### src/rtl/vga_sync_gen_pkg.sv
// -----------------------------------------------------------------------------
// vga_sync_gen_pkg
// Shared raster timing numbers and helpers for the VGA sync generator and for
// every consumer of the 1-based position bus. The DEF_* values are the single
// source of the 640x480 timing. Sync generator parameters default from them,
// and pixel consumers read the same constants.
// -----------------------------------------------------------------------------
package vga_sync_gen_pkg;

    // Position bus width and the largest value it can carry.
    localparam int POS_W     = 10;
    localparam int POS_LIMIT = (1 << POS_W) - 1;

    // Horizontal timing, in 1-based columns.
    localparam int DEF_H_VISIBLE    = 640;
    localparam int DEF_H_PULSE_HEAD = 657;
    localparam int DEF_H_PULSE_TAIL = 752;
    localparam int DEF_H_MAX        = 800;

    // Vertical timing, in 1-based lines.
    localparam int DEF_V_VISIBLE    = 480;
    localparam int DEF_V_PULSE_HEAD = 491;
    localparam int DEF_V_PULSE_TAIL = 492;
    localparam int DEF_V_MAX        = 525;

    // Inclusive range test on a position value.
    function automatic logic in_range(input logic [POS_W-1:0] pos,
                                      input logic [POS_W-1:0] lo,
                                      input logic [POS_W-1:0] hi);
        return (pos >= lo) && (pos <= hi);
    endfunction

endpackage

### src/rtl/vga_sync_gen_axis.sv
// -----------------------------------------------------------------------------
// vga_axis_counter
// One raster axis: a 1-based position counter that wraps MAX -> 1, plus the
// registered sync decode for that axis. The sync flop is decoded from the
// next position, so it changes on the same edge as the position it describes.
//
// Ports
//   clk_i     pixel clock
//   rst_ni    asynchronous active-low reset
//   step_i    advance one position this cycle
//   pos_o     current position, 1..MAX (registered)
//   wrap_o    high when this cycle's step takes MAX back to 1 (combinational)
//   sync_n_o  active-low sync: low while the position is inside the pulse
//   vis_d_o   next position is within the visible range (combinational; the
//             parent registers it after combining both axes)
// -----------------------------------------------------------------------------
module vga_axis_counter
    import vga_sync_gen_pkg::*;
#(
    parameter int MAX        = DEF_H_MAX,
    parameter int VISIBLE    = DEF_H_VISIBLE,
    parameter int PULSE_HEAD = DEF_H_PULSE_HEAD,
    parameter int PULSE_TAIL = DEF_H_PULSE_TAIL
) (
    input  logic             clk_i,
    input  logic             rst_ni,
    input  logic             step_i,
    output logic [POS_W-1:0] pos_o,
    output logic             wrap_o,
    output logic             sync_n_o,
    output logic             vis_d_o
);

    localparam logic [POS_W-1:0] MAX_P  = POS_W'(MAX);
    localparam logic [POS_W-1:0] VIS_P  = POS_W'(VISIBLE);
    localparam logic [POS_W-1:0] HEAD_P = POS_W'(PULSE_HEAD);
    localparam logic [POS_W-1:0] TAIL_P = POS_W'(PULSE_TAIL);
    localparam logic [POS_W-1:0] ONE_P  = POS_W'(1);

    logic [POS_W-1:0] pos_q, pos_d;
    logic             sync_n_q, sync_n_d;

    always_comb begin
        pos_d  = pos_q;
        wrap_o = 1'b0;
        if (step_i) begin
            if (pos_q == MAX_P) begin
                pos_d  = ONE_P;
                wrap_o = 1'b1;
            end else begin
                pos_d = pos_q + ONE_P;
            end
        end
        sync_n_d = ~in_range(pos_d, HEAD_P, TAIL_P);
        vis_d_o  = (pos_d <= VIS_P);
    end

    // Reset state is position 1 with the sync decoded for position 1, so the
    // outputs are already consistent on the first cycle after release.
    always_ff @(posedge clk_i or negedge rst_ni) begin
        if (!rst_ni) begin
            pos_q    <= ONE_P;
            sync_n_q <= ~in_range(ONE_P, HEAD_P, TAIL_P);
        end else begin
            pos_q    <= pos_d;
            sync_n_q <= sync_n_d;
        end
    end

    assign pos_o    = pos_q;
    assign sync_n_o = sync_n_q;

endmodule

### src/rtl/vga_sync_gen.sv
// -----------------------------------------------------------------------------
// vga_sync_gen
// Raster timing generator. Two cascaded axis counters produce the 1-based
// position bus consumed by the sprite/video blocks and the active-low
// HSync/VSync pins. Every output is a flop. All decodes are taken from the
// next position, so syncs, visibility and the frame strobe line up with the
// position outputs.
//
// Ports
//   i_Clk          pixel clock
//   i_Rst_N        asynchronous active-low reset
//   i_Pix_En       advance enable, one pixel per enabled cycle
//   o_HSync_Pos    current column, 1..H_MAX
//   o_VSync_Pos    current line, 1..V_MAX
//   o_HSync        horizontal sync, active-low
//   o_VSync        vertical sync, active-low
//   o_Visible      column <= H_VISIBLE and line <= V_VISIBLE
//   o_Frame_Start  one-cycle strobe on the step into (1,1)
//   o_Frame_Cnt    frames completed since reset, modulo 256
// -----------------------------------------------------------------------------
module vga_sync_gen
    import vga_sync_gen_pkg::*;
#(
    parameter int H_VISIBLE    = DEF_H_VISIBLE,
    parameter int H_PULSE_HEAD = DEF_H_PULSE_HEAD,
    parameter int H_PULSE_TAIL = DEF_H_PULSE_TAIL,
    parameter int H_MAX        = DEF_H_MAX,
    parameter int V_VISIBLE    = DEF_V_VISIBLE,
    parameter int V_PULSE_HEAD = DEF_V_PULSE_HEAD,
    parameter int V_PULSE_TAIL = DEF_V_PULSE_TAIL,
    parameter int V_MAX        = DEF_V_MAX
) (
    input  logic             i_Clk,
    input  logic             i_Rst_N,
    input  logic             i_Pix_En,
    output logic [POS_W-1:0] o_HSync_Pos,
    output logic [POS_W-1:0] o_VSync_Pos,
    output logic             o_HSync,
    output logic             o_VSync,
    output logic             o_Visible,
    output logic             o_Frame_Start,
    output logic [7:0]       o_Frame_Cnt
);

    // Positions are 10-bit, and the pulse windows must sit inside each axis.
    if (H_MAX > POS_LIMIT || V_MAX > POS_LIMIT) begin : g_width_check
        $error("vga_sync_gen: H_MAX/V_MAX exceed the 10-bit position range");
    end
    if (H_MAX < 1 || V_MAX < 1 ||
        H_PULSE_HEAD > H_PULSE_TAIL || H_PULSE_TAIL > H_MAX ||
        V_PULSE_HEAD > V_PULSE_TAIL || V_PULSE_TAIL > V_MAX) begin : g_order_check
        $error("vga_sync_gen: inconsistent timing parameters");
    end

    logic h_wrap, v_wrap;
    logic h_vis_d, v_vis_d;
    logic v_step;

    logic       visible_q, visible_d;
    logic       frame_start_q, frame_start_d;
    logic [7:0] frame_cnt_q, frame_cnt_d;

    vga_axis_counter #(
        .MAX        (H_MAX),
        .VISIBLE    (H_VISIBLE),
        .PULSE_HEAD (H_PULSE_HEAD),
        .PULSE_TAIL (H_PULSE_TAIL)
    ) u_h_axis (
        .clk_i    (i_Clk),
        .rst_ni   (i_Rst_N),
        .step_i   (i_Pix_En),
        .pos_o    (o_HSync_Pos),
        .wrap_o   (h_wrap),
        .sync_n_o (o_HSync),
        .vis_d_o  (h_vis_d)
    );

    // A line is a whole number of columns, so VSync changes only on a column
    // wrap. It falls entering (1, V_PULSE_HEAD) and rises leaving
    // (H_MAX, V_PULSE_TAIL).
    assign v_step = h_wrap & i_Pix_En;

    vga_axis_counter #(
        .MAX        (V_MAX),
        .VISIBLE    (V_VISIBLE),
        .PULSE_HEAD (V_PULSE_HEAD),
        .PULSE_TAIL (V_PULSE_TAIL)
    ) u_v_axis (
        .clk_i    (i_Clk),
        .rst_ni   (i_Rst_N),
        .step_i   (v_step),
        .pos_o    (o_VSync_Pos),
        .wrap_o   (v_wrap),
        .sync_n_o (o_VSync),
        .vis_d_o  (v_vis_d)
    );

    // v_wrap already includes the column wrap and the enable. The strobe is
    // therefore zero on any cycle with i_Pix_En low.
    always_comb begin
        visible_d     = h_vis_d & v_vis_d;
        frame_start_d = v_wrap;
        frame_cnt_d   = frame_cnt_q;
        if (v_wrap) begin
            frame_cnt_d = frame_cnt_q + 8'd1;
        end
    end

    // Position (1,1) is always visible, so visibility resets high. No strobe
    // is issued for the frame that starts at reset release.
    always_ff @(posedge i_Clk or negedge i_Rst_N) begin
        if (!i_Rst_N) begin
            visible_q     <= 1'b1;
            frame_start_q <= 1'b0;
            frame_cnt_q   <= 8'd0;
        end else begin
            visible_q     <= visible_d;
            frame_start_q <= frame_start_d;
            frame_cnt_q   <= frame_cnt_d;
        end
    end

    assign o_Visible     = visible_q;
    assign o_Frame_Start = frame_start_q;
    assign o_Frame_Cnt   = frame_cnt_q;

endmodule

### config.mk
export PLATFORM = ihp-sg13g2
export DESIGN_NAME = vga_sync_gen
export DESIGN_NICKNAME = d
export VERILOG_FILES = /design/src/rtl/vga_sync_gen_pkg.sv /design/src/rtl/vga_sync_gen_axis.sv /design/src/rtl/vga_sync_gen.sv
export SDC_FILE = /design/constraint.sdc
export NUM_CORES = 1
export LEC_CHECK = 0
export ABC_AREA = 1
export BUFFER_PORTS_ARGS = -buffer_cell sg13g2_buf_4
export CORE_MARGIN = 24
export CORE_UTILIZATION = 50
export DETAILED_ROUTE_END_ITERATION = 7
export GPL_ROUTABILITY_DRIVEN = 0
export PLACE_DENSITY = 0.81
export SLEW_MARGIN = 20
export SYNTH_ARGS = -nofsm -noshare
export SYNTH_HDL_FRONTEND = slang
export SYNTH_HIERARCHICAL = 1
export SYNTH_SLANG_ARGS = --single-unit
### constraint.sdc
create_clock -name i_Clk -period 1.7 [get_ports i_Clk]
set_input_delay 0.51 -clock i_Clk [delete_from_list [all_inputs] [get_ports i_Clk]]
set_output_delay 0.51 -clock i_Clk [all_outputs]
set_load 0.01 [all_outputs]
-- Yosys cells after proc, flatten, opt, wreduce, memory -nomap -nowiden
Index checks and enable logic that the tools add are counted.
- bits in registers: 32
- input bits: 3
- output and inout bits: 32
- word-level logic and storage cells: 32
- add/sub/neg operators: 3
- magnitude comparators: 6
- equality and inequality tests: 2
- mux-type cells: 8
- bitwise operators: 4
- reduce and logical (&&, ||, !) cells: 2
- operators with widths (cell ; number):
    $mux 10 ; 4
    $add 10x1->10 const B ; 2
    $eq 10x10->1 const B ; 2
    $le 10x10->1 const B ; 2
    $le 10x9->1 const B ; 2
    $ge 10x10->1 const B ; 1
    $ge 10x9->1 const B ; 1
    $add 8x1->8 const B ; 1
    $mux 1 ; 4
    $and 1x1->1 ; 2
    $logic_and 1x1->1 ; 2
    $not 1->1 ; 2

-- Longest topological paths before layout
Gate-level depths: netlist of run 1.
- word-level depth: 8
- gate-level depth with buffers: 15

-- Hierarchy
Netlist of run 1, hierarchy kept.
- modules (own cells, without submodules) (module ; times used ; cells each ; area an instance (µm²)):
    vga_axis_counter at u_v_axis ; 1 ; 93 ; 1219.3
    vga_axis_counter at u_h_axis ; 1 ; 74 ; 1103.2
    vga_sync_gen ; 1 ; 35 ; 723.9

-- Worst setup path after synthesis of run 1
No wires, ideal clock.
- kind: input-to-reg
- start point: input port i_Pix_En
- end point: register visible_q, in the netlist o_Visible
- library setup time: 0.120 ns
- arrival: 1.626 ns
- required time: 1.580 ns
- setup slack: -0.046 ns
- stages on the path: 14
- buffers on the path: 0
- path through: nand3_1 > inv_1 > and3_1 > nand2_1 > inv_1 > nand3_1 > nor3_1 > nor2_1 > nor3_1 > nand2_2 > nor3_2 > nand2_1 > nand2_1 > nand2_1
- word-level cells in the longest chain between the ends: 5
- RTL lines (element ; line ; source):
    start: declaration ; vga_sync_gen.sv:35 ; input logic i_Pix_En,
    $mux 1 ; vga_sync_gen_axis.sv:46 ; if (step_i) begin
    net h_wrap ; vga_sync_gen.sv:55 ; logic h_wrap, v_wrap;
    $and 1x1->1 ; vga_sync_gen.sv:81 ; assign v_step = h_wrap & i_Pix_En;
    net v_step ; vga_sync_gen.sv:57 ; logic v_step;
    $mux 10 ; vga_sync_gen_axis.sv:46 ;
    $le 10x9->1 ; vga_sync_gen_axis.sv:55 ; vis_d_o = (pos_d <= VIS_P);
    net v_vis_d ; vga_sync_gen.sv:56 ; logic h_vis_d, v_vis_d;
    $and 1x1->1 ; vga_sync_gen.sv:101 ; visible_d = h_vis_d & v_vis_d;
    end signal: assignment ; vga_sync_gen.sv:117 ; visible_q <= visible_d;
    end: declaration ; vga_sync_gen.sv:59 ; logic visible_q, visible_d;
The timed path passes the listed nets, and every way through them passes these cells.
A chain may end at the register's enable or synchronous reset.

-- Final worst setup path of run 1
- start point: input port i_Pix_En
- end point: register u_v_axis.sync_n_q, in the netlist u_v_axis/sync_n_o
- word-level cells in the longest chain between the ends: 6
- RTL lines (element ; line ; source):
    $mux 1 * ; vga_sync_gen_axis.sv:46 ;
    net h_wrap ; vga_sync_gen.sv:55 ;
    $and 1x1->1 * ; vga_sync_gen.sv:81 ;
    net v_step ; vga_sync_gen.sv:57 ;
    $mux 10 * ; vga_sync_gen_axis.sv:46 ;
    $ge 10x9->1 or $le 10x9->1 (tied branches) ; vga_sync_gen_pkg.sv:30 ; return (pos >= lo) && (pos <= hi);
    $logic_and 1x1->1 * ; vga_sync_gen_pkg.sv:30 ;
    $not 1->1 * ; vga_sync_gen_axis.sv:54 ; sync_n_d = ~in_range(pos_d, HEAD_P, TAIL_P);
    end signal: assignment ; vga_sync_gen_axis.sv:63 ; sync_n_q <= ~in_range(ONE_P, HEAD_P, TAIL_P);
    end signal: assignment ; vga_sync_gen_axis.sv:66 ; sync_n_q <= sync_n_d;
    end: declaration ; vga_sync_gen_axis.sv:41 ; logic sync_n_q, sync_n_d;
Mark *: on every way through the listed nets, which the timed path passes. The rest lies on a longest branch.

==> results of run 1 <==
==> worst min-delay path by stage <==
| stage | from | endpoint | slack (ps) |
|---|---|---|---|
| 3_5_place_dp | o_Frame_Cnt[7] | o_Frame_Cnt[7] | 280 |
| 5_1_grt | o_Frame_Cnt[7] | o_Frame_Cnt[7] | 300 |
| 2_1_floorplan | o_Frame_Cnt[7] | o_Frame_Cnt[7] | 290 |
| 3_3_place_gp | o_Frame_Cnt[7] | o_Frame_Cnt[7] | 280 |
| 4_1_cts | o_Frame_Cnt[7] | o_Frame_Cnt[7] | 290 |
| 6_report | o_Frame_Cnt[7] | o_Frame_Cnt[7] | 290 |
==> critical path: cells and delay by family <==
kind,cells,cell delay [ps]
AND/OR/NAND/NOR,10,760
AO/OA/AOI/OAI,1,70
buffers and inverters,7,420
==> power groups by stage <==
stage | clock, mW | combinational [mW] | sequential [mW]
after floorplan | 0 | 0.183 | 1.24
after CTS | 0.375 | 0.438 | 1.21
final | 0.368 | 0.443 | 1.22
after global placement | 0 | 0.416 | 1.22
after detailed placement | 0 | 0.436 | 1.22
after global routing | 0.413 | 0.496 | 1.23
==> metal layers <==
metal   up-vias  wire, um
Metal1      833         -
Metal3       45      2670
Metal2      691      3220
Metal5        -         0
Metal4        0       271
==> timing repair <==
item / 4_1_cts / 5_1_grt
endpoints found under the setup margin: 0 / 4
gates resized for setup: 0 / 4
hold buffers: 0 / 0
setup buffers: 0 / 4
==> synthesized netlist by cell type <==
cell,number
xnor2_1,8
nand4_1,3
xor2_1,4
dfrbpq_1,32
o21ai_1,1
inv_2,2
inv_1,30
nand2_2,7
nor3_2,3
a21oi_2,1
and3_1,1
nand3_1,19
nor2b_1,7
inv_4,2
nor2_2,3
nor2_1,20
nand2b_1,5
nor2b_2,3
a21oi_1,6
nor3_1,9
nor4_1,2
nand2b_2,1
nand2_1,32
and2_1,1
==> layout make-up <==
type                    count  area (sq um)  area share, %
repair buffers             77           849           20.8
multi-input cells         136          1330           32.6
flip-flops and latches     32          1570           38.4
inverters                  34           201           4.94
clock buffers               9           131           3.20
==> through the flow <==
stage,area (sq um),cells
global route,4080,288
CTS,4000,284
floorplan,3080,202
detailed placement,3860,275
finish,4080,288
global placement,3860,275
==> sequential cells by signal (all words and copies together), names as in the netlist <==
signal and cells:
u_h_axis/sync_n_o 1, o_Visible 1, o_Frame_Cnt 8, u_v_axis/pos_o 10, o_Frame_Start 1, u_h_axis/pos_o 10, u_v_axis/sync_n_o 1
==> cell usage in the layout (no fill, tap or decap), drive strengths merged <==
cell     n
and2     1
nand2b   6
nor4     2
nand2   39
xnor2    8
nor2b   10
nand3   19
inv     34
buf     86
nor3    12
o21ai    1
and3     1
a21oi    7
nor2    23
xor2     4
nand4    3
dfrbpq  32
==> logic make-up after synthesis <==
| logic type | after synthesis | synth area share (%) |
|---|---|---|
| buffers and inverters | 34 | 6.55 |
| xor gates and xnor gates | 12 | 5.72 |
| DFF | 32 | 51.5 |
| AOI/OAI and AO/OA | 8 | 2.56 |
| and+or+nand+nor | 116 | 33.7 |
==> run_results.csv, run 1 <==
group,metric,value,unit
min_path,whs_path_depth,1,
global_route,grt_util_metal2,13.3,%
power_and_ir_drop,p_comb_share,21.8,%
synth,yosys_warnings,5,
synth,synth_fp_nets,205,
power_and_ir_drop,seqPwrFrac,60.0,%
drt,firstDrtPassIters,4,
drt,drtIter0Drc,70,
setup_path,cp_max_fo,3,
cts,clkTransAtPathRegs,40,ps
global_route,use_metal4,0.322,%
global_route,overflow,0,
setup_path,critPathCaptureType,"flop",
synth,syn_avg_cell_area,15.1,sq um
sta,maxSlewHeadroom,91.3,%
layout,nNetsFinal,293,
power_and_ir_drop,power,2.03,mW
synth,netlist-cell-type-count,24,
floorplanning,start_util,54.5,%
sta,setup_tns,0,ps
setup_path,cp_slowest_cell,"and3_1",
power_and_ir_drop,sw_frac_of_total,23.2,%
cts,clock_path_buffers,2,
floorplanning,die_area,15900,sq um
global_route,grt_use_metal3,8.34,%
setup_path,rr_worst_depth,17,
sta,setup_violations,0,
cts,cts_sinks,32,
sta,final.min_clock_period,1660,ps
power_and_ir_drop,p_sw,0.471,mW
cts,cts_tree,"built",
drt,ant_nets,0,
floorplanning,dieHeight,126,um
sta,clock_skew,8.91,ps
synth,synthCells,202,
setup_path,r2r_slack,80,ps
cts,h-tree-depth,3,
layout,n_fill_cell,275,
setup_path,cp-endpoint,"u_v_axis/sync_n_o",
setup_path,slowest_delay,130,ps
sta,layout_worst_path_cycle_share,97.8,%
global_route,busiest_layer,"Metal2",
min_path,min_path_type,"reg -> reg",
sta,rsz0062_at_grt,"true",
setup_path,cp-startpoint,"i_Pix_En",
power_and_ir_drop,p_leak,120,nW
floorplanning,rows,19,
synth,synth_top_cell_area_share,51.5,%
layout,drive_gt1_share,26.7,%
setup_path,r2r-end,"u_v_axis/sync_n_o",
drt,route.detailed.drc,0,
drt,wl_per_cell,21.4,um
place,dp_hpwl,4830,um
layout,utilization,73.0,%
drt,vias,1569,
cts,clockRootBuffer,"buf_4",
setup_path,cpMostUsedCell,"nand2_1",
floorplanning,num_tap_cells,0,
synth,synth_seq_area_share,51.5,%
power_and_ir_drop,internal_power,1.56,mW
setup_path,worst_setup_path_start_kind,"primary input",
drt,drt-vias-per-instance,5.45,
power_and_ir_drop,p_per_area,498,nW/um^2
job,drv_cap,0,
cts,clk_latency,220,ps
global_route,antenna_found_initial,0,
power_and_ir_drop,irDropWorstVdd,0.0103,V
synth,ys_seq_elements,32,
global_route,grt_usage,5.34,%
synth,yosysTopAreaCell,"dfrbpq_1",
setup_path,arrival,1760,ps
synth,synth_area_leaders,"dfrbpq_1 (51%), nand2_1 (7.6%), nand3_1 (5.7%)",
cts,cts_buffers,9,
global_route,grt_pass1_wl,9340,um
global_route,grt_max_degree,9,
run_status,outcome,"completed",
floorplanning,fp.dieW,126,um
floorplanning,coreArea,5580,sq um
setup_path,worstSetupPathType,"in -> reg",
setup_path,required,1800,ps
setup_path,r2r_start,"u_h_axis/pos_o[0]",
synth,synth_area,3050,sq um
sta,worst_slack,37.3,ps
sta,worst_slew_pin_slew,218,ps
global_route,grt_pass1_vias,1567,
floorplanning,pin_count,35,
drt,postRouteWirelength,6160,um
sta,drv_fanout,0,
sta,maxSlewViolCount,0,
power_and_ir_drop,power_frac_clock,18.1,%
sta,hold_viol_final,0,
place,pre_cts_slack,-196,ps
setup_path,crit_chain,"buf_16 > nand3_1 > inv_1 > and3_1 > nand2_2 > inv_2 > buf_1 > nand2_1 > buf_1 > inv_1 > nor2_1 > inv_1 > nand2_1 > nor2_1 > nand2_1 > nor2_1 > nand2_1 > a21oi_2",
sta,holdWs,286,ps
sta,fmax,601,MHz
layout,area_growth,33.9,%
place,port_buffers,34,
layout,diodes,0,
No activity file was read; power rests on OpenSTA's default activity.
==> run 2, diff against run 1 <==
Settings changed: CAP_MARGIN from default to 30, CELL_PAD_IN_SITES_DETAIL_PLACEMENT from default to 1, CELL_PAD_IN_SITES_GLOBAL_PLACEMENT from default to 1, CORE_UTILIZATION 50 to 39.
==> run 2 against run 1 <==
Net effect: global-route usage fell by 0.16 points; die area rose by 17%; core utilization fell by 17 points; largest power group unchanged; cell area rose by 0.85%; critical path type unchanged; power fell by 0.62%; clock power barely moved.
==> run_results.csv, run 2 (synthesis gave the netlist of run 1 again) <==
group,metric,value,unit
run_status,outcome,"completed",
place,dpl_cell_area,3900,sq um
sta,maxSlewViolCount,0,
sta,maxSlewHeadroom,90.9,%
cts,clk_latency,230,ps
setup_path,arrival,1730,ps
sta,hold_viol_final,0,
layout,area_growth,35.0,%
sta,layout_worst_path_cycle_share,95.5,%
sta,worst_slew_pin_slew,227,ps
setup_path,worst_setup_path_start_kind,"primary input",
setup_path,cp_max_fo,6,
floorplanning,start_util,41.5,%
layout,diodes,0,
drt,wl_metal4,70,um
sta,final.min_clock_period,1620,ps
power_and_ir_drop,irDropWorstVdd,0.00595,V
cts,cts_sinks,32,
floorplanning,coreArea,7340,sq um
global_route,antenna_found_initial,0,
layout,design_area,4110,sq um
power_and_ir_drop,p_per_area,490,nW/um^2
sta,clock_skew,7.32,ps
sta,fmax,616,MHz
cts,postCtsHoldBufs,0,
sta,setup_violations,0,
drt,postRouteWirelength,6570,um
layout,utilization,56.0,%
place,pre_cts_slack,-171,ps
setup_path,critPathCaptureType,"flop",
cts,cts_tree,"built",
min_path,min_path_type,"reg -> reg",
cts,clock_path_buffers,2,
cts,cts_buffers,9,
place,dp_hpwl,5320,um
layout,drive_gt1_share,29.6,%
global_route,grt_usage,5.18,%
drt,route.detailed.drc,0,
power_and_ir_drop,p_leak,194,nW
global_route,grt_max_degree,9,
drt,wl_per_cell,22.6,um
sta,worst_slack,76.2,ps
sta,rsz0062_at_grt,"true",
setup_path,worstSetupPathType,"in -> reg",
place,port_buffers,34,
drt,vias,1548,
floorplanning,rows,22,
floorplanning,die_area,18600,sq um
layout,nNetsFinal,296,
layout,final_common_cell,"buf_4",
drt,firstDrtPassIters,4,
setup_path,required,1810,ps
layout,layout_common_cells,"buf_4 (44), buf_1 (40), dfrbpq_1 (32)",
sta,drv_fanout,0,
drt,metal2_length,3770,um
drt,drtIter0Drc,54,
cts,clkTransAtPathRegs,40,ps
cts,h-tree-depth,3,
cts,clockRootBuffer,"buf_4",
sta,holdWs,286,ps
drt,ant_nets,0,
global_route,grt_pass1_vias,1665,
floorplanning,dieHeight,136,um
drt,wl_metal3,2730,um
floorplanning,num_tap_cells,0,
global_route,overflow,0,
drt,drt-vias-per-instance,5.32,
floorplanning,fp.dieW,136,um
floorplanning,pin_count,35,
job,drv_cap,0,
global_route,grt_pass1_wl,10400,um
-- run 2: critical path, stage by stage --
cell and delay [ps]:
buf_8 50, nand3_1 80, inv_1 60, and3_1 140, nand2_2 60, inv_2 40, nand3_1 70, buf_4 100
nor2_2 100, nand3_1 110, nand2b_1 80, nor2b_2 150, nor3_2 50, nand2_1 40, nand2_1 50, nand2_1 30
-- run 2: area by class of cell --
cell class	instances	area, sq um
repair buffers	80	858
inverters	34	201
multi-input cells	136	1360
flip-flops and latches	32	1570
fillers	532	3230
clock buffers	9	131
-- run 2: routing by layer --
layer   vias to the layer above  share of wire [%]  track usage (%)
Metal5                        -                  0                0
Metal4                        0                1.1                0
Metal3                       15                 42             7.59
Metal2                      694                 57             13.9
Metal1                      839                  -                -
-- run 2: path summary, 6_finish.rpt --
kind                                     end               from  depth (start not counted)  slack, ps
setup / recovery                   o_Visible           i_Pix_En                         16         80
hold / removal                o_Frame_Cnt[7]     o_Frame_Cnt[7]                          1        290
hold reg to reg               o_Frame_Cnt[7]     o_Frame_Cnt[7]                          1        290
min in group asynchronous  u_h_axis/pos_o[5]            i_Rst_N                          1        500
max in group asynchronous     o_Frame_Cnt[2]            i_Rst_N                          2        910
setup reg to reg                   o_Visible  u_h_axis/pos_o[0]                         15        100
-- run 2: through the flow --
step / TNS, ps / instances / total power [mW]
4_1_cts: 0 / 288 / 2.02
3_3_place_gp: -464 / 279 / 1.64
6_report: 0 / 291 / 2.02
5_1_grt: -47.0 / 291 / 2.12
2_1_floorplan: -23.9 / 202 / 1.42
3_5_place_dp: -1170 / 279 / 1.65
-- run 2: what timing repair did --
action | 4_1_cts | 5_1_grt
resized for setup | 0 | 12
setup endpoints to repair | 0 | 10
setup buffers | 0 | 3
-- run 2: report_power, final --
group / total, mW / internal [mW] / switching [mW]
clock: 0.365 / 0.193 / 0.171
sequential: 1.23 / 1.15 / 0.0762
combinational: 0.425 / 0.210 / 0.215
==> run 3, diff against run 2 <==
Settings changed: CORE_UTILIZATION 39 to 43, PLACE_DENSITY 0.81 to 0.85.
Clock period 1.7 ns to 1.8 ns, I/O delays scaled along.
==> run 3 against run 2 <==
Net effect: cell area fell by 2.6%; critical path depth unchanged; first-iteration DRC count shrank 20%; setup slack better by 65 ps; critical path type unchanged; critical endpoint unchanged; largest power group unchanged.
==> run_results.csv, run 3 (synthesis gave the netlist of run 1 again) <==
group,metric,value,unit
cts,cts_tree,"built",
sta,fmax,603,MHz
cts,clockRootBuffer,"buf_4",
layout,area_growth,31.5,%
min_path,min_path_type,"reg -> reg",
power_and_ir_drop,p_per_area,469,nW/um^2
sta,layout_worst_path_cycle_share,92.1,%
setup_path,critPathCaptureType,"flop",
layout,layout_common_cells,"buf_4 (45), buf_1 (36), nand2_1 (32), dfrbpq_1 (32), inv_1 (30)",
cts,clk_latency,220,ps
drt,firstDrtPassIters,4,
floorplanning,start_util,45.7,%
floorplanning,pin_count,35,
sta,rsz0062_at_grt,"false",
sta,maxSlewHeadroom,91.0,%
layout,diodes,0,
sta,setup_violations,0,
setup_path,r2r_slack,190,ps
drt,vias,1476,
setup_path,required,1910,ps
place,dp_hpwl,5040,um
global_route,grt_max_degree,9,
layout,utilization,60.1,%
sta,worst_slack,141,ps
floorplanning,dieHeight,132,um
drt,ant_nets,0,
sta,maxSlewViolCount,0,
job,drv_cap,0,
layout,nNetsFinal,289,
sta,hold_viol_final,0,
floorplanning,coreArea,6670,sq um
power_and_ir_drop,p_leak,158,nW
drt,wl_per_cell,21.4,um
cts,h-tree-depth,3,
sta,clock_skew,5.78,ps
floorplanning,rows,21,
drt,route.detailed.drc,0,
power_and_ir_drop,power,1.88,mW
layout,final_common_cell,"buf_4",
drt,postRouteWirelength,6080,um
drt,drtIter0Drc,43,
global_route,antenna_found_initial,0,
cts,cts_buffers,9,
setup_path,worst_setup_path_start_kind,"primary input",
min_path,worstHoldStart,"o_Frame_Cnt[7]",
cts,cts_sinks,32,
setup_path,arrival,1770,ps
sta,final.min_clock_period,1660,ps
setup_path,rr_worst_depth,15,
floorplanning,die_area,17500,sq um
cts,clkTransAtPathRegs,40,ps
global_route,overflow,0,
setup_path,r2r_start,"u_h_axis/pos_o[0]",
global_route,grt_pass1_wl,9760,um
sta,holdWs,284,ps
drt,drt-vias-per-instance,5.20,
floorplanning,fp.dieW,132,um
global_route,grt_usage,5.08,%
power_and_ir_drop,irDropWorstVdd,0.00383,V
sta,drv_fanout,0,
place,port_buffers,34,
setup_path,r2r-end,"o_Visible",
setup_path,cp-endpoint,"o_Visible",
sta,worst_slew_pin_slew,226,ps
cts,postCtsHoldBufs,0,
floorplanning,num_tap_cells,0,
setup_path,cp_max_fo,4,
global_route,grt_pass1_vias,1580,
run_status,outcome,"completed",
layout,drive_gt1_share,25.7,%
setup_path,worstSetupPathType,"in -> reg",
cts,clock_path_buffers,2,
setup_path,cp-startpoint,"i_Pix_En",
place,pre_cts_slack,-149,ps
-- run 3: cell count changes in the layout (fill, tap and decap cells not counted), sizes merged --
cell / delta
buf: -7
-- run 3: worst min path at each step --
stage / end / cells past startpoint / slack (ps)
after floorplan: o_Frame_Cnt[7] / 1 / 290
after global placement: o_Frame_Cnt[7] / 1 / 270
after detailed placement: o_Frame_Cnt[7] / 1 / 280
after CTS: o_Frame_Cnt[7] / 1 / 290
after global routing: o_Frame_Cnt[7] / 1 / 300
final: o_Frame_Cnt[7] / 1 / 280
-- run 3: final cells by class --
cell class,instances,area [sq um]
fill,468,2660
sequential,32,1570
multi-input combinational,136,1320
timing repair buffer,73,793
inverter,34,200
clock buffer,9,131
-- run 3: per-stage QoR --
stage	TNS, ps	std cells	instance area [sq um]
6_report	0	284	4010
5_1_grt	0	284	4010
4_1_cts	0	283	3970
3_5_place_dp	-410	274	3820
3_3_place_gp	-179	274	3820
2_1_floorplan	0	202	3050
-- run 3: worst max-delay path, stage by stage --
cell	delay, ps
buf_4	70
nand3_1	70
inv_1	50
and3_1	120
nand2_1	50
inv_1	50
nand3_1	70
buf_4	100
nor3_2	90
nor2_1	70
nor3_1	160
nand2_2	100
nor3_2	80
nand2_1	60
nand2_1	40
nand2_1	40
-- run 3: timing repair --
action	4_1_cts	5_1_grt
setup buffers	0	1
pin swaps	0	1
gates resized for setup	1	4
endpoints found under the setup margin	2	2
-- run 3: power by group --
part | total [mW] | internal [mW] | switching [mW]
combinational | 0.378 | 0.188 | 0.189
clock | 0.342 | 0.182 | 0.160
sequential | 1.16 | 1.09 | 0.0738
-- run 3: routing by layer --
metal / wire length [um] / track usage [%] / up-vias
Metal1: - / - / 829
Metal3: 2550 / 7.56 / 12
Metal4: 30 / 0 / 0
Metal5: 0 / 0 / -
Metal2: 3500 / 13.4 / 635
